`config.mk`:
```
export PLATFORM = asap7
export DESIGN_NAME = main_design
export DESIGN_NICKNAME = d
export VERILOG_FILES = /design/src/rtl/main_design.sv
export SDC_FILE = /design/constraint.sdc
export NUM_CORES = 1
export LEC_CHECK = 0
export BUFFER_PORTS_ARGS = -buffer_cell BUFx2_ASAP7_75t_R
export CAP_MARGIN = 5
export CORE_ASPECT_RATIO = 0.7
export CORE_MARGIN = 1
export CORE_UTILIZATION = 40
export CORNER = BC
export DETAILED_ROUTE_END_ITERATION = 8
export PLACE_DENSITY_LB_ADDON = 0.3
export SLEW_MARGIN = 10
export SYNTH_ARGS = -nofsm -noshare
export SYNTH_HDL_FRONTEND = slang
export SYNTH_SLANG_ARGS = --single-unit
```
`constraint.sdc`:
```
# times in ps, capacitances in fF
create_clock -name clk -period 180 [get_ports clk]
set_input_delay 27 -clock clk [delete_from_list [all_inputs] [get_ports clk]]
set_output_delay 27 -clock clk [all_outputs]
set_load 1 [all_outputs]
```
`src/rtl/main_design.sv`:
```
// Registered ALU: ADD/XOR/AND/OR with one-cycle latency and a one-cycle result strobe.
// Optional zero/carry flag outputs are built only when MAIN_DESIGN_FLAGS_EN is defined.
module main_design #(
    parameter int WIDTH = 8
) (
    input  logic             clk,
    input  logic             rst_n,
    input  logic             in_valid,
    input  logic [1:0]       opcode,
    input  logic [WIDTH-1:0] a,
    input  logic [WIDTH-1:0] b,
    output logic [WIDTH-1:0] out,
    output logic             out_valid
`ifdef MAIN_DESIGN_FLAGS_EN
    ,
    output logic             zero,
    output logic             carry
`endif
);

    // in_valid is a strobe with no ready: every cycle it is high, the operands are
    // captured and out_valid pulses in the next cycle, so back-to-back inputs stream.
    logic [WIDTH-1:0] result;
    logic [WIDTH-1:0] out_q, out_d;
    logic             out_valid_q, out_valid_d;
`ifdef MAIN_DESIGN_FLAGS_EN
    logic             carry_res;
    logic             zero_q, zero_d;
    logic             carry_q, carry_d;
`endif

    always_comb begin
        result = '0;
`ifdef MAIN_DESIGN_FLAGS_EN
        carry_res = 1'b0;
`endif
        case (opcode)
            2'b00: begin
`ifdef MAIN_DESIGN_FLAGS_EN
                {carry_res, result} = {1'b0, a} + {1'b0, b};
`else
                result = a + b;
`endif
            end
            2'b01:   result = a ^ b;
            2'b10:   result = a & b;
            2'b11:   result = a | b;
            default: result = '0;
        endcase
    end

    always_comb begin
        out_d       = out_q;
        out_valid_d = in_valid;
`ifdef MAIN_DESIGN_FLAGS_EN
        zero_d      = zero_q;
        carry_d     = carry_q;
`endif
        if (in_valid) begin
            out_d   = result;
`ifdef MAIN_DESIGN_FLAGS_EN
            zero_d  = (result == '0);
            carry_d = carry_res;
`endif
        end
    end

    always_ff @(posedge clk or negedge rst_n) begin
        if (!rst_n) begin
            out_q       <= '0;
            out_valid_q <= 1'b0;
`ifdef MAIN_DESIGN_FLAGS_EN
            zero_q      <= 1'b0;
            carry_q     <= 1'b0;
`endif
        end else begin
            out_q       <= out_d;
            out_valid_q <= out_valid_d;
`ifdef MAIN_DESIGN_FLAGS_EN
            zero_q      <= zero_d;
            carry_q     <= carry_d;
`endif
        end
    end

    assign out       = out_q;
    assign out_valid = out_valid_q;
`ifdef MAIN_DESIGN_FLAGS_EN
    assign zero      = zero_q;
    assign carry     = carry_q;
`endif

endmodule

```
`asap7_excerpts/config.mk`:
```
# Some lines of asap7/config.mk
# A value set with ?= is a default, which the design's own settings replace.
export DONT_USE_CELLS          = *x1p*_ASAP7* *xp*_ASAP7*
export DONT_USE_CELLS          += SDF* ICG*
export IO_PLACER_H             ?= M4
export IO_PLACER_V             ?= M5
export MIN_ROUTING_LAYER       ?= M2
export MIN_CLK_ROUTING_LAYER   ?= M4
export MAX_ROUTING_LAYER       ?= M7
```
`asap7_excerpts/tech.lef`:
```
# Some lines of asap7/lef/asap7_tech_1x_201209.lef
LAYER M1
  TYPE ROUTING ;
  DIRECTION VERTICAL ;
  PITCH 0.036 ;
  WIDTH 0.018 ;
END M1
LAYER M2
  TYPE ROUTING ;
  DIRECTION HORIZONTAL ;
  WIDTH 0.018 ;
  PITCH 0.045 0.036 ;
END M2
LAYER M3
  TYPE ROUTING ;
  DIRECTION VERTICAL ;
  PITCH 0.036 ;
  WIDTH 0.018 ;
END M3
LAYER M4
  TYPE ROUTING ;
  DIRECTION HORIZONTAL ;
  PITCH 0.048 ;
  WIDTH 0.024 ;
END M4
LAYER M5
  TYPE ROUTING ;
  DIRECTION VERTICAL ;
  PITCH 0.048 ;
  WIDTH 0.024 ;
END M5
LAYER M6
  TYPE ROUTING ;
  DIRECTION HORIZONTAL ;
  PITCH 0.064 ;
  WIDTH 0.032 ;
END M6
LAYER M7
  TYPE ROUTING ;
  DIRECTION VERTICAL ;
  PITCH 0.064 ;
  WIDTH 0.032 ;
  TYPE ROUTING ;
  DIRECTION VERTICAL ;
END M7
# Some lines of asap7/lef/asap7sc7p5t_28_R_1x_220121a.lef
SITE asap7sc7p5t
  CLASS CORE ;
  SIZE 0.054 BY 0.270 ;
END asap7sc7p5t
```
`asap7_excerpts/setRC.tcl`:
```
# Some lines of asap7/setRC.tcl
# Resistance in kohm and capacitance in fF, per um of wire. Final timing uses extracted values instead.
set_layer_rc -layer M2 -resistance 4.62311E-02 -capacitance 1.84542E-01
set_layer_rc -layer M3 -resistance 3.63251E-02 -capacitance 1.53955E-01
set_layer_rc -layer M4 -resistance 2.03083E-02 -capacitance 1.89434E-01
set_layer_rc -layer M5 -resistance 1.93005E-02 -capacitance 1.71593E-01
set_layer_rc -layer M6 -resistance 1.18619E-02 -capacitance 1.76146E-01
set_layer_rc -layer M7 -resistance 1.25311E-02 -capacitance 1.47030E-01
set_wire_rc -signal -resistance 3.23151E-02 -capacitance 1.73323E-01
set_wire_rc -clock -resistance 5.13971E-02 -capacitance 1.44549E-01
```
`asap7_excerpts/cells.lib`:
```
/* An excerpt, not the whole library; the values are those that the flow read. It holds, for a
   selection of cell families, the type with the most instances after synthesis of run 1. Some cells
   of the worst setup path after layout of run 1 are included. Delay tables are given for some arcs
   of that path, cut to the rows and columns near its slews and loads. Of an arc's conditions, only
   those that set its delay on the path are kept. The other tables are samples, cut to their first
   index points. All files have the units and conditions of the first. Everything else is left out.
   */
/* asap7/lib/NLDM/asap7sc7p5t_AO_RVT_FF_nldm_211120.lib.gz */
library (asap7sc7p5t_AO_RVT_FF_nldm_211120) {
  delay_model : table_lookup;
  capacitive_load_unit (1,ff);
  leakage_power_unit : "1pW";
  time_unit : "1ps";
  voltage_unit : "1V";
  nom_temperature : 0;
  nom_voltage : 0.77;
  operating_conditions (PVT_0P77V_0C) {
    process : 1;
    temperature : 0;
    voltage : 0.77;
  }
  lu_table_template (delay_template_7x7_x1) {
    variable_1 : input_net_transition;
    variable_2 : total_output_net_capacitance;
  }
  cell (AO21x1_ASAP7_75t_R) {
    area : 0.08748;
    leakage_power () {
      value : 82.0151;
    }
    pin (Y) {
      direction : output;
      function : "(A1 * A2) + (B)";
    }
    pin (A1) {
      direction : input;
      capacitance : 0.620008;
    }
    pin (A2) {
      direction : input;
      capacitance : 0.634173;
    }
    pin (B) {
      direction : input;
      capacitance : 0.634463;
    }
  }
  cell (AO221x1_ASAP7_75t_R) {
    area : 0.1458;
    pin (Y) {
      direction : output;
      function : "(A1 * A2) + (B1 * B2) + (C)";
      timing () {
        related_pin : "B2";
        timing_sense : positive_unate;
        timing_type : combinational;
        when : "(A1 * !A2 * B1 * !C)";
        cell_fall (delay_template_7x7_x1) {
          index_1 ("5, 10");
          index_2 ("0.72, 1.44");
          values ( \
            "19.5926, 22.1633", \
            "20.8026, 23.3764" \
          );
        }
      }
    }
    pin (A1) {
      direction : input;
      capacitance : 0.524398;
    }
    pin (A2) {
      direction : input;
      capacitance : 0.490212;
    }
    pin (B1) {
      direction : input;
      capacitance : 0.570435;
    }
    pin (B2) {
      direction : input;
      capacitance : 0.537586;
    }
    pin (C) {
      direction : input;
      capacitance : 0.534412;
    }
  }
  cell (AOI21x1_ASAP7_75t_R) {
    area : 0.11664;
    pin (Y) {
      direction : output;
      function : "(!A1 * !B) + (!A2 * !B)";
      timing () {
        related_pin : "A2";
        timing_sense : negative_unate;
        timing_type : combinational;
        cell_rise (delay_template_7x7_x1) {
          index_1 ("10, 20");
          index_2 ("0.36, 0.72");
          values ( \
            "7.76555, 8.77546", \
            "9.39493, 10.5845" \
          );
        }
      }
    }
    pin (A1) {
      direction : input;
      capacitance : 1.23979;
    }
    pin (A2) {
      direction : input;
      capacitance : 1.08977;
    }
    pin (B) {
      direction : input;
      capacitance : 1.24162;
    }
  }
}
/* asap7/lib/NLDM/asap7sc7p5t_INVBUF_RVT_FF_nldm_220122.lib.gz */
library (asap7sc7p5t_INVBUF_RVT_FF_nldm_211120) {
  lu_table_template (delay_template_7x7_x1) {
    variable_1 : input_net_transition;
    variable_2 : total_output_net_capacitance;
  }
  cell (BUFx2_ASAP7_75t_R) {
    area : 0.0729;
    pin (Y) {
      direction : output;
      function : "A";
      timing () {
        related_pin : "A";
        timing_sense : positive_unate;
        timing_type : combinational;
        cell_fall (delay_template_7x7_x1) {
          index_1 ("5, 10, 20");
          index_2 ("1.44, 2.88");
          values ( \
            "13.3951, 15.6055", \
            "15.033, 17.2451", \
            "18.1586, 20.3794" \
          );
        }
      }
    }
    pin (A) {
      direction : input;
      capacitance : 0.577042;
    }
  }
  cell (INVx1_ASAP7_75t_R) {
    area : 0.04374;
    leakage_power () {
      value : 32.6162;
    }
    pin (Y) {
      direction : output;
      function : "!A";
    }
    pin (A) {
      direction : input;
      capacitance : 0.683716;
    }
  }
}
/* asap7/lib/NLDM/asap7sc7p5t_OA_RVT_FF_nldm_211120.lib.gz */
library (asap7sc7p5t_OA_RVT_FF_nldm_211120) {
  lu_table_template (delay_template_7x7_x1) {
    variable_1 : input_net_transition;
    variable_2 : total_output_net_capacitance;
  }
  cell (OA211x2_ASAP7_75t_R) {
    area : 0.11664;
    pin (Y) {
      direction : output;
      function : "(A1 * B * C) + (A2 * B * C)";
      timing () {
        related_pin : "B";
        timing_sense : positive_unate;
        timing_type : combinational;
        when : "(A1 * A2 * C)";
        cell_fall (delay_template_7x7_x1) {
          index_1 ("5, 10, 20");
          index_2 ("1.44, 2.88");
          values ( \
            "25.5709, 28.4498", \
            "27.1545, 30.0301", \
            "30.2822, 33.1619" \
          );
        }
      }
    }
    pin (A1) {
      direction : input;
      capacitance : 0.541166;
    }
    pin (A2) {
      direction : input;
      capacitance : 0.570419;
    }
    pin (B) {
      direction : input;
      capacitance : 0.437017;
    }
    pin (C) {
      direction : input;
      capacitance : 0.447261;
    }
  }
  cell (OA21x2_ASAP7_75t_R) {
    area : 0.10206;
    leakage_power () {
      value : 118.393;
    }
    pin (Y) {
      direction : output;
      function : "(A1 * B) + (A2 * B)";
    }
    pin (A1) {
      direction : input;
      capacitance : 0.618357;
    }
    pin (A2) {
      direction : input;
      capacitance : 0.64849;
    }
    pin (B) {
      direction : input;
      capacitance : 0.636321;
    }
  }
}
/* asap7/lib/NLDM/asap7sc7p5t_SIMPLE_RVT_FF_nldm_211120.lib.gz */
library (asap7sc7p5t_SIMPLE_RVT_FF_nldm_250407) {
  lu_table_template (delay_template_7x7) {
    variable_1 : input_net_transition;
    variable_2 : total_output_net_capacitance;
  }
  cell (FAx1_ASAP7_75t_R) {
    area : 0.20412;
    pin (CON) {
      direction : output;
      function : "(!A * !B) + (!A * !CI) + (!B * !CI)";
      timing () {
        related_pin : "CI";
        timing_sense : negative_unate;
        timing_type : combinational;
        when : "(A * !B)";
        cell_fall (delay_template_7x7) {
          index_1 ("5, 10, 20");
          index_2 ("1.44, 2.88");
          values ( \
            "14.0294, 19.9788", \
            "15.5025, 21.48", \
            "18.5059, 24.4997" \
          );
        }
      }
    }
    pin (SN) {
      direction : output;
      function : "(A * B * !CI) + (A * !B * CI) + (!A * B * CI) + (!A * !B * !CI)";
    }
    pin (A) {
      direction : input;
      capacitance : 2.04328;
    }
    pin (B) {
      direction : input;
      capacitance : 2.24198;
    }
    pin (CI) {
      direction : input;
      capacitance : 1.65129;
    }
  }
  cell (NAND2x1_ASAP7_75t_R) {
    area : 0.08748;
    pin (Y) {
      direction : output;
      function : "(!A) + (!B)";
      timing () {
        related_pin : "A";
        timing_sense : negative_unate;
        timing_type : combinational;
        cell_rise (delay_template_7x7) {
          index_1 ("5, 10");
          index_2 ("1.44, 2.88");
          values ( \
            "9.7572, 13.6493", \
            "11.4082, 15.3268" \
          );
        }
      }
    }
    pin (A) {
      direction : input;
      capacitance : 1.07898;
    }
    pin (B) {
      direction : input;
      capacitance : 1.08055;
    }
  }
  cell (XNOR2x1_ASAP7_75t_R) {
    area : 0.17496;
    pin (Y) {
      direction : output;
      function : "(A * B) + (!A * !B)";
      timing () {
        related_pin : "B";
        timing_sense : positive_unate;
        timing_type : combinational;
        when : "A";
        cell_fall (delay_template_7x7) {
          index_1 ("10, 20");
          index_2 ("0.72, 1.44");
          values ( \
            "14.4769, 16.2106", \
            "17.4439, 19.1772" \
          );
        }
      }
    }
    pin (A) {
      direction : input;
      capacitance : 1.68122;
    }
    pin (B) {
      direction : input;
      capacitance : 1.69924;
    }
  }
}
/* asap7/lib/NLDM/asap7sc7p5t_SEQ_RVT_FF_nldm_220123.lib */
library (asap7sc7p5t_SEQ_RVT_FF_nldm_220123) {
  power_lut_template (passive_power_template_7x1) {
    variable_1 : input_transition_time;
  }
  cell (DFFASRHQNx1_ASAP7_75t_R) {
    area : 0.37908;
    leakage_power () {
      value : 190.671;
    }
    pin (QN) {
      direction : output;
      function : "IQN";
    }
    pin (CLK) {
      direction : input;
      capacitance : 0.503152;
      internal_power () {
        when : "(!D * !RESETN * !SETN * !QN)";
        rise_power (passive_power_template_7x1) {
          index_1 ("5, 10, 20");
          values ( \
            "0.3345, 0.32966, 0.324972" \
          );
        }
      }
    }
    pin (D) {
      direction : input;
      capacitance : 0.623429;
    }
    pin (RESETN) {
      direction : input;
      capacitance : 0.802909;
    }
    pin (SETN) {
      direction : input;
      capacitance : 1.16446;
    }
    ff (IQN,IQNN) {
      clear : "!SETN";
      clocked_on : "CLK";
      next_state : "!D";
      preset : "!RESETN";
    }
  }
}
```
After elaboration in Yosys (flattened, before gate mapping):

Cells that the tools add are included.

* register bits: 9

* $add $sub $neg: 1
* equality and inequality tests: 3
* multiplexer cells: 1
* bitwise operators: 3
* reduce and logical (&&, ||, !) cells: 1

Operator list (number)
* $pmux 8 s4: 1
* $add 8x8->8: 1
* $and 8x8->8: 1
* $or 8x8->8: 1
* $xor 8x8->8: 1
* $eq 2x2->1 const B: 2
* $eq 2x1->1 const B: 1
* $logic_not 2->1: 1

Longest topological paths before layout:

Gate-level depths: netlist of run 1.

* depth after elaboration: 2
* depth in mapped cells: 7
* mapped depth without buffers: 7

Least setup slack after synthesis of run 1:

OpenSTA, ideal clock, no wires.

* path kind: input to register
* start: input a[0]
* end: register out_q[6], in the netlist out[6]
* setup time: 15.1 ps
* arrival: 157.9 ps
* data required time: 164.9 ps
* path slack: 7.1 ps
* cell stages on the path: 7
* cells stage by stage: NAND2x1 > FAx1 > MAJx2 > AO221x1 > OA211x2 > XNOR2x1 > AOI21x1

* word-level cells in the longest chain between the ends: 2

RTL lines
* start: declaration: RTL line 10 `input logic [WIDTH-1:0] a,`
* $add 8x8->8: RTL line 42 `result = a + b;`
* $pmux 8 s4: RTL line 37 `case (opcode)`
* end signal: assignment: RTL line 77 `out_q <= out_d;`
* end: declaration: RTL line 24 `logic [WIDTH-1:0] out_q, out_d;`

Every way passes these cells.
A chain may end at the register's enable or synchronous reset.

Worst setup path in the final report of run 1:

Same ends and word-level chain as after synthesis.

Use of the excerpt's cells after synthesis of run 1:

Instances and area
* INVx1: number 15, area 0.656 um2
* DFFASRHQNx1: number 9, area 3.412 um2
* AO21x1: number 7, area 0.612 um2
* OA21x2: number 6, area 0.612 um2
* AOI21x1: number 5, area 0.583 um2
* OA211x2: number 5, area 0.583 um2
* NAND2x1: number 5, area 0.437 um2
* AO221x1: number 2, area 0.292 um2
* BUFx2: number 2, area 0.146 um2
* FAx1: number 1, area 0.204 um2
* XNOR2x1: number 1, area 0.175 um2
* other types (21): number 48, area 5.949 um2
* total: number 106, area 13.661 um2

Worst setup path after layout of run 1, arc by arc:

Loads are pin plus wire capacitance. Wire resistance can move a delay away from a plain table lookup.

* path kind: input to register
* arrival at the input port: 27.0 ps

Arc by arc
* BUFx2: arc A->Y, transitions fall->fall, wire delay to the input 0.0 ps, input slew 0.2 ps, output load 1.97 fF, arc delay 12.6 ps
* NAND2x1: arc A->Y, transitions fall->rise, wire delay to the input 0.1 ps, input slew 8.4 ps, output load 2.44 fF, arc delay 13.5 ps
* FAx1: arc CI->CON, transitions rise->fall, wire delay to the input 0.2 ps, input slew 19.8 ps, output load 2.01 fF, arc delay 20.8 ps
* MAJx2: arc C->Y, transitions fall->fall, wire delay to the input 0.1 ps, input slew 29.4 ps, output load 1.46 fF, arc delay 25.1 ps
* AO221x1: arc B2->Y, transitions fall->fall, wire delay to the input 0.1 ps, input slew 8.8 ps, output load 0.51 fF, arc delay 19.8 ps
* OA211x2: arc B->Y, transitions fall->fall, wire delay to the input 0.0 ps, input slew 7.6 ps, output load 1.74 fF, arc delay 27.0 ps
* XNOR2x1: arc B->Y, transitions fall->fall, wire delay to the input 0.1 ps, input slew 11.9 ps, output load 1.16 fF, arc delay 16.1 ps
* AOI21x1: arc A2->Y, transitions fall->rise, wire delay to the input 0.1 ps, input slew 10.7 ps, output load 0.70 fF, arc delay 8.9 ps

* arrival: 171.6 ps
* data required time: 193.9 ps
* path slack: 22.3 ps

==> impl_metrics.csv, run 1 <==
group,metric,value,unit
sta,max_freq,6342,MHz
clock_network,root_buffer,"BUFx2",
clock_network,clk_pin_slew,12,ps
grt,use_m4,2.585,%
placed_design,dp_slack,-7.183,ps
worst_setup_path,critPathKind,"in2reg",
power,p_leak,9.464,nW
logic_synthesis,syn-cell-area,13.66,sq um
clock_network,cts_buffers,3,
sta,finalHoldViolCount,0,
finish,syn_to_final_growth,30.74,%
grt,grt_pass1_wl,456,um
hold_path,hold_class,"in2reg",
placed_design,io_buffer_count,29,
worst_setup_path,rr_startpoint,"out[5]$_DFFE_PN0P_",
logic_synthesis,synth_area_per_cell,0.1289,sq um
hold_path,min_path_cells,1,
clock_network,h-tree-depth,1,
finish,drive_above_1_share,48.68,%
floorplanning,rows,17,
clock_network,clock_latency,28,ps
finish,seq_area,3.412,sq um
grt,use_m2,13.54,%
sta,maxSlewHeadroom,87.75,%
run,cap_viol_max_count,0,
worst_setup_path,slowest_stage,"OA211x2",
finish,final_nets,175,
sta,setup_ws,22.31,ps
power,powerDensity,15050,mW/mm^2
sta,fin_tns_setup,0,ps
drt,dr.pass1.iters,2,
placed_design,dpl.cell_count,181,
worst_setup_path,crit_path_max_incr_delay,27,ps
drt,ant_nets,0,
drt,wl,268,um
placed_design,place_area,17.50,sq um
grt,grt_pass1_vias,1077,
grt,grtUsageTotal,5.606,%
worst_setup_path,crit_start,"a[0]",
logic_synthesis,ys_seq_area_share,24.97,%
logic_synthesis,syn_inst,106,
worst_setup_path,rr_worst_depth,3,
hold_path,min_from,"in_valid",
floorplanning,die-height,6.890,um
floorplanning,die_area,61.91,sq um
floorplanning,start_util,43.06,%
drt,detail_route.wl_per_cell,1.441,um
drt,vias,1104,
finish,fill_cells,175,
sta,fin_crit_sh,87.60,%
sta,report.final.slew_viol_count,0,
outcome,status,"completed",
worst_setup_path,crit_chain,"BUFx2, NAND2x1, FAx1, MAJx2, AO221x1, OA211x2, XNOR2x1, AOI21x1",
grt,grt_max_degree,12,
sta,fin_crit,157.7,ps
sta,worst_pin_slew,39.20,ps
worst_setup_path,end_kind,"register",
grt,grtUsagem3,9.386,%
worst_setup_path,start_kind,"input port",
finish,final_core_util,56.30,%
placed_design,detailed_place_hpwl,236.1,um
power,peakVddDrop,2.625,mV
sta,finalSetupViolCount,0,
drt,viasPerCell,5.935,
worst_setup_path,arrival,172,ps
sta,holdWs,3.200,ps
finish,multi_input_area,9.171,sq um
grt,busiest_layer,"M2",
worst_setup_path,r2r_slack,87,ps
worst_setup_path,required,194,ps
placed_design,place_congestion,0.4757,
clock_network,cts_sinks,9,
clock_network,cts_tree,"done",
drt,drc_errors,0,
grt,grt-ovfl-total,0,
drt,drt-initial-drc-count,25,
finish,n_antenna_cell,0,
floorplanning,die_x,8.985,um
sta,rsz0062_at_grt,"no",
logic_synthesis,synth_cell_types,32,
finish,fin_area,17.86,sq um
sta,final.setup_skew,0,ps
logic_synthesis,yosysWarnings,1,
clock_network,cts_buffer_depth,2,
finish,fin_cells,186,
power,power,0.2688,mW
floorplanning,core-area,31.73,sq um
floorplanning,ios,30,
worst_setup_path,crit_path_max_fanout,2,
logic_synthesis,ys_seq_elements,9,
-- synthesized netlist by cell type --
cell type     n  area share [%]
AO22x1        3             2.9
OA211x2       5             4.3
NAND2x1       5             3.2
DFFASRHQNx1   9              25
AND3x1        2             1.3
AO21x1        7             4.5
AOI211x1      4             5.1
AND4x1        2             1.5
OA21x2        6             4.5
OA31x2        1             1.6
BUFx6f        1             1.1
BUFx2         2             1.1
XOR2x1        3             3.8
TIEHIx1       1            0.32
OR2x2         5             3.2
AND2x2        4             2.6
OA22x2        1             1.1
OR3x1         3             1.9
MAJx2         3             2.9
AOI21x1       5             4.3
AO221x1       2             2.1
AO31x2        1             1.7
XOR2x2        3             3.5
FAx1          1             1.5
OAI21x1       3             2.6
BUFx3         1            0.64
NOR2x1        2             1.3
INVx1        15             4.8
AO21x2        1            0.75
AND2x4        2             2.1
AO32x1        2             1.7
XNOR2x1       1             1.3
-- layout by cell type, fill, tap and decap left out --
cell,Yosys,layout
AND2x2,4,4
AND2x4,2,2
AND3x1,2,2
AND4x1,2,2
AO21x1,7,7
AO21x2,1,1
AO221x1,2,2
AO22x1,3,3
AO31x2,1,1
AO32x1,2,2
AOI211x1,4,4
AOI21x1,5,5
BUFx2,2,34
BUFx3,1,7
BUFx6f,1,1
DFFASRHQNx1,9,9
FAx1,1,1
INVx1,15,15
MAJx2,3,3
NAND2x1,5,5
NOR2x1,2,2
OA211x2,5,5
OA21x2,6,6
OA22x2,1,1
OA31x2,1,1
OAI21x1,3,3
OR2x2,5,5
OR3x1,3,3
TIEHIx1,1,9
XNOR2x1,1,1
XOR2x1,3,3
XOR2x2,3,3
-- path summary, 6_finish.rpt --
path	to
hold reg to reg	out[2]$_DFFE_PN0P_
min in group asynchronous	out[1]$_DFFE_PN0P_
hold / removal	out_valid$_DFF_PN0_
setup / recovery	out[6]$_DFFE_PN0P_
max in group asynchronous	out[4]$_DFFE_PN0P_
setup reg to reg	out[5]$_DFFE_PN0P_
-- critical path: cells and delay by family --
family	cells	cell delay, ps
buffers and inverters	1	13
AND/OR/NAND/NOR	1	14
XOR/XNOR	1	16
AO/OA/AOI/OAI	3	56
adder cells (fa/ha/maj)	2	46
-- cell families after synthesis --
group                    synth area share [%]
AO/OA/AOI/OAI                           37.03
AND/OR/NAND/NOR                         17.08
buffers and inverters                   7.577
flip-flops                              24.97
XOR/XNOR                                8.645
adder cells (fa/ha/maj)                 4.376
other                                  0.3202
-- flip-flops by register name, summed over array words and instances, names as in the netlist --
| name | flops |
|---|---|
| out | 8 |
| out_valid | 1 |
-- where the power goes --
part	switching, mW	leakage [nW]	internal (mW)	total, mW
sequential	0.00554	1.08	0.0776	0.0832
clock	0.0252	0.174	0.0294	0.0546
combinational	0.0611	8.21	0.0699	0.131
total	0.0919	9.46	0.177	0.269
-- layout make-up --
type,count,share of cell area (%)
inverters,15,3.673
multi-input cells,77,51.35
tie cells,9,2.204
flip-flops and latches,9,19.10
clock buffers,4,1.633
repair buffers,38,16.49
well taps,34,5.551
-- metal layers --
layer  routed length (um)  up-vias
M1                      -      447
M2                    106      573
M3                    115       67
M4                     33       17
M5                     12        0
M6                      0        0
M7                      0        -
-- timing repair --
action,CTS,global route
hold buffers,1,0
setup buffers,0,0
gates resized for setup,0,0
hold endpoints to repair,9,0
No activity file was read; power rests on OpenSTA's default activity.
==> run 2: changes to the inputs <==
- RECOVER_POWER: not set -> 25
- clock period: 180 -> 185 ps (I/O delays scaled with it)
==> impl_metrics.csv, run 2 (synthesized netlist as in run 1, its figures left out) <==
group,metric,value,unit
outcome,status,"completed",
power,p_leak,9.464,nW
worst_setup_path,crit_path_max_incr_delay,27,ps
finish,drive_above_1_share,48.68,%
clock_network,cts_sinks,9,
worst_setup_path,rr_worst_depth,3,
power,peakVddDrop,2.660,mV
finish,fin_cells,186,
worst_setup_path,arrival,172,ps
grt,grt_max_degree,11,
worst_setup_path,start_kind,"input port",
sta,final.setup_skew,0,ps
worst_setup_path,required,199,ps
finish,fill_cells,197,
floorplanning,die_area,61.91,sq um
clock_network,root_buffer,"BUFx2",
clock_network,cts_buffer_depth,2,
drt,dr.pass1.iters,3,
finish,syn_to_final_growth,30.74,%
drt,ant_nets,0,
placed_design,dpl.cell_count,181,
placed_design,dp_slack,-1.925,ps
sta,finalSetupViolCount,0,
worst_setup_path,crit_path_end,"out[6]$_DFFE_PN0P_",
finish,seq_area,3.412,sq um
finish,multi_input_area,9.171,sq um
sta,fin_crit,158.3,ps
finish,fin_area,17.86,sq um
clock_network,cts_buffers,3,
clock_network,clk_pin_slew,12,ps
sta,report.final.slew_viol_count,0,
drt,wl,266,um
floorplanning,start_util,43.06,%
worst_setup_path,rr_startpoint,"out[5]$_DFFE_PN0P_",
grt,grt_pass1_vias,1071,
sta,fin_crit_sh,85.59,%
sta,setup_ws,26.66,ps
finish,n_antenna_cell,0,
drt,detail_route.wl_per_cell,1.430,um
floorplanning,die_x,8.985,um
placed_design,io_buffer_count,29,
sta,max_freq,6316,MHz
sta,rsz0062_at_grt,"no",
clock_network,cts_tree,"done",
sta,worst_pin_slew,38.42,ps
floorplanning,die-height,6.890,um
drt,dr_wl_m3,114,um
placed_design,detailed_place_hpwl,234.8,um
grt,grt_pass1_wl,453,um
drt,m4_length,32,um
drt,drc_errors,0,
drt,wl_m2,106,um
clock_network,cts_resized,0,
floorplanning,ios,30,
drt,drt-initial-drc-count,44,
grt,grtUsageTotal,5.516,%
floorplanning,core-area,31.73,sq um
worst_setup_path,critPathKind,"in2reg",
worst_setup_path,slowest_stage,"OA211x2",
worst_setup_path,end_kind,"register",
placed_design,place_congestion,0.4768,
clock_network,h-tree-depth,1,
floorplanning,rows,17,
drt,vias,1130,
worst_setup_path,crit_chain,"BUFx2, NAND2x1, FAx1, MAJx2, AO221x1, OA211x2, XNOR2x1, AOI21x1",
clock_network,clock_latency,28,ps
worst_setup_path,crit_path_max_fanout,2,
run,cap_viol_max_count,0,
hold_path,hold_class,"in2reg",
worst_setup_path,r2r_end,"out[5]$_DFFE_PN0P_",
finish,final_nets,175,
power,powerDensity,14630,mW/mm^2
finish,layout_common_cells,"34 x BUFx2, 15 x INVx1, 9 x DFFASRHQNx1, 9 x TIEHIx1",
clock_network,cts_setup_buffers,0,
worst_setup_path,r2r_slack,92,ps
drt,viasPerCell,6.075,
finish,final_common_cell,"BUFx2",
sta,finalHoldViolCount,0,
sta,maxSlewHeadroom,87.99,%
finish,largest_reg_flops,8,
placed_design,place_area,17.50,sq um
worst_setup_path,crit_start,"a[0]",
grt,grt-ovfl-total,0,
-- run 2: cell counts in the layout (fill, tap and decap cells not counted) --
No cell type changed its count.
-- run 2: timing repair --
action,in CTS,in global routing
hold buffers,1,0
hold endpoints to repair,9,0
endpoints found under the setup margin,0,0
-- run 2: stage by stage --
step	util [%]	hold slack [ps]	setup TNS [ps]	power, mW
after global routing	56.30	3.006	0	0.2718
after CTS	56.30	3.533	0	0.2629
after global placement	55.15	32.81	-0.8826	0.2088
after floorplan	-	10.85	0	0.1690
final	56.30	3.769	0	0.2613
after detailed placement	55.15	32.83	-1.925	0.2100
-- run 2: metal layers --
layer / vias to the layer above / track usage [%] / part of all wire (%)
M1: 449 / - / -
M2: 600 / 13.03 / 40
M3: 64 / 9.589 / 43
M4: 17 / 2.517 / 12
M5: 0 / 2.079 / 4.9
M6: 0 / 0 / 0
M7: - / 0 / 0
-- run 2: cell type report --
type                       count  area share [%]
tie                            9           2.204
inverter                      15           3.673
timing repair buffer          38           16.49
clock buffer                   4           1.633
sequential                     9           19.10
multi-input combinational     77           51.35
tap                           34           5.551
-- run 2: how the worst min path moves through the flow --
| stage | startpoint | to | slack (ps) | cells past startpoint |
|---|---|---|---|---|
| 6_report | in_valid | out_valid$_DFF_PN0_ | 4 | 1 |
| 5_1_grt | in_valid | out_valid$_DFF_PN0_ | 3 | 1 |
| 4_1_cts | in_valid | out_valid$_DFF_PN0_ | 4 | 1 |
| 3_5_place_dp | rst_n | out[2]$_DFFE_PN0P_ | 33 | 1 |
| 3_3_place_gp | rst_n | out[2]$_DFFE_PN0P_ | 33 | 1 |
| 2_1_floorplan | rst_n | out[0]$_DFFE_PN0P_ | 11 | 0 |
-- run 2: worst max-delay path, delay by kind of cell --
| family | cells | cell delay [ps] |
|---|---|---|
| compound gates | 3 | 55 |
| xor+xnor | 1 | 16 |
| fa+ha+maj | 2 | 46 |
| buf+inv | 1 | 12 |
| simple gates | 1 | 13 |
-- run 2: report_power, final --
part | leakage [nW] | internal (mW) | total, mW | switching [mW]
combinational | 8.21 | 0.0680 | 0.127 | 0.0591
clock | 0.174 | 0.0286 | 0.0531 | 0.0245
sequential | 1.08 | 0.0755 | 0.0811 | 0.00552
total | 9.46 | 0.172 | 0.261 | 0.0891
==> run 3: changes to the inputs <==
- clock period: 185 -> 150 ps (I/O delays scaled with it)
==> impl_metrics.csv, run 3 (synthesized netlist as in run 1, its figures left out) <==
group,metric,value,unit
outcome,status,"completed",
grt,grtUsageTotal,5.758,%
clock_network,clock_latency,28,ps
placed_design,detailed_place_hpwl,247.7,um
sta,rsz0062_at_grt,"no",
run,cap_viol_max_count,0,
drt,wl,282,um
sta,maxSlewHeadroom,89.44,%
drt,viasPerCell,6.184,
finish,seq_area,3.412,sq um
placed_design,dp_slack,-29.47,ps
finish,largest_reg_flops,8,
worst_setup_path,slowest_stage,"OA211x2",
sta,setup_ws,5.882,ps
worst_setup_path,crit_path_max_incr_delay,27,ps
placed_design,io_buffer_count,29,
drt,drc_errors,0,
placed_design,place_area,18.50,sq um
drt,ant_nets,0,
worst_setup_path,arrival,158,ps
finish,syn_to_final_growth,39.07,%
clock_network,cts_buffer_depth,2,
drt,detail_route.wl_per_cell,1.439,um
worst_setup_path,start_kind,"input port",
finish,layout_common_cells,"32 x BUFx2, 16 x BUFx3, 13 x INVx1, 9 x DFFASRHQNx1, 9 x TIEHIx1",
sta,worst_pin_slew,33.78,ps
drt,dr.pass1.iters,2,
sta,holdWs,2.836,ps
sta,fin_crit,144.1,ps
finish,fill_cells,180,
clock_network,cts_setup_buffers,0,
clock_network,cts_tree,"done",
clock_network,cts_buffers,3,
floorplanning,rows,17,
finish,drive_above_1_share,53.70,%
sta,finalHoldViolCount,0,
finish,final_nets,185,
drt,vias,1212,
power,peakVddDrop,2.838,mV
worst_setup_path,end_kind,"register",
sta,report.final.slew_viol_count,0,
clock_network,cts_sinks,9,
worst_setup_path,crit_chain,"BUFx4f, NAND2x2, FAx1, MAJx2, AO221x1, OA211x2, XNOR2x1, AOI21x1",
finish,fin_area,19.00,sq um
worst_setup_path,required,164,ps
floorplanning,die_x,8.985,um
finish,final_core_util,59.88,%
finish,n_antenna_cell,0,
drt,drt-initial-drc-count,20,
hold_path,hold_class,"in2async",
power,p_leak,10.47,nW
clock_network,clk_pin_slew,12,ps
floorplanning,ios,30,
sta,finalSetupViolCount,0,
grt,grt-ovfl-total,0,
sta,final.setup_skew,0,ps
grt,grt_max_degree,10,
worst_setup_path,crit_path_max_fanout,2,
floorplanning,die-height,6.890,um
clock_network,root_buffer,"BUFx2",
floorplanning,die_area,61.91,sq um
sta,fin_tns_setup,0,ps
floorplanning,core-area,31.73,sq um
floorplanning,start_util,43.06,%
grt,grt_pass1_vias,1128,
placed_design,place_congestion,0.4991,
clock_network,h-tree-depth,1,
worst_setup_path,critPathKind,"in2reg",
finish,multi_input_area,9.229,sq um
sta,fin_crit_sh,96.08,%
grt,grt_pass1_wl,470,um
sta,max_freq,6939,MHz
power,powerDensity,17620,mW/mm^2
finish,final_common_cell,"BUFx2",
==> run 3: changes by cell type in the layout (fill, tap and decap cells not counted) <==
cell	change
INVx1	-2
BUFx4f	+1
NAND2x1	-1
NAND2x2	+1
BUFx3	+9
INVx2	+2
BUFx6f	+2
BUFx2	-2
==> run 3: worst paths after layout <==
kind | startpoint | depth (start not counted) | slack (ps) | endpoint
max | b[0] | 8 | 6 | out[6]$_DFFE_PN0P_
min | rst_n | 2 | 3 | out_valid$_DFF_PN0_
max reg2reg | out[5]$_DFFE_PN0P_ | 3 | 56 | out[5]$_DFFE_PN0P_
min reg2reg | out[2]$_DFFE_PN0P_ | 1 | 41 | out[2]$_DFFE_PN0P_
max in group asynchronous | rst_n | 2 | 136 | out[4]$_DFFE_PN0P_
min in group clk | in_valid | 2 | 8 | out_valid$_DFF_PN0_
==> run 3: area by class of cell <==
cell class              instances  share of cell area [%]
well taps                      34                   5.219
inverters                      15                   3.607
multi-input cells              77                   48.58
repair buffers                 48                   21.03
clock buffers                   4                   1.535
flip-flops and latches          9                   17.96
tie cells                       9                   2.072
==> run 3: routing by layer <==
| layer | part of all wire (%) | routed length, um | track usage, % |
|---|---|---|---|
| M7 | 0 | 0 | 0 |
| M6 | 0 | 0 | 0 |
| M5 | 3.9 | 11 | 2.079 |
| M4 | 14 | 39 | 2.857 |
| M3 | 45 | 127 | 10.45 |
| M2 | 37 | 104 | 12.92 |
==> run 3: timing repair <==
action / 4_1_cts / 5_1_grt
pin swaps: 5 / 2
endpoints found under the hold margin: 9 / 0
endpoints found under the setup margin: 1 / 1
hold buffers: 1 / 0
gates resized for setup: 6 / 0
==> run 3: report_power, final <==
group	switching [mW]	leakage, nW	total [mW]	internal (mW)
Clock	0.0300	0.174	0.0652	0.0352
Combinational	0.0760	9.22	0.169	0.0933
Sequential	0.00693	1.08	0.100	0.0932
==> run 3: through the flow <==
step | power, mW | std cells
2_1_floorplan | 0.2085 | 114
3_3_place_gp | 0.2679 | 191
3_5_place_dp | 0.2698 | 191
4_1_cts | 0.3361 | 196
5_1_grt | 0.3467 | 196
6_report | 0.3347 | 196
==> run 3: worst max-delay path, delay by kind of cell <==
kind                     cells  cell delay (ps)
adder cells (fa/ha/maj)      2               42
buffers and inverters        1               11
XOR/XNOR                     1               16
AND/OR/NAND/NOR              1                9
AO/OA/AOI/OAI                3               57
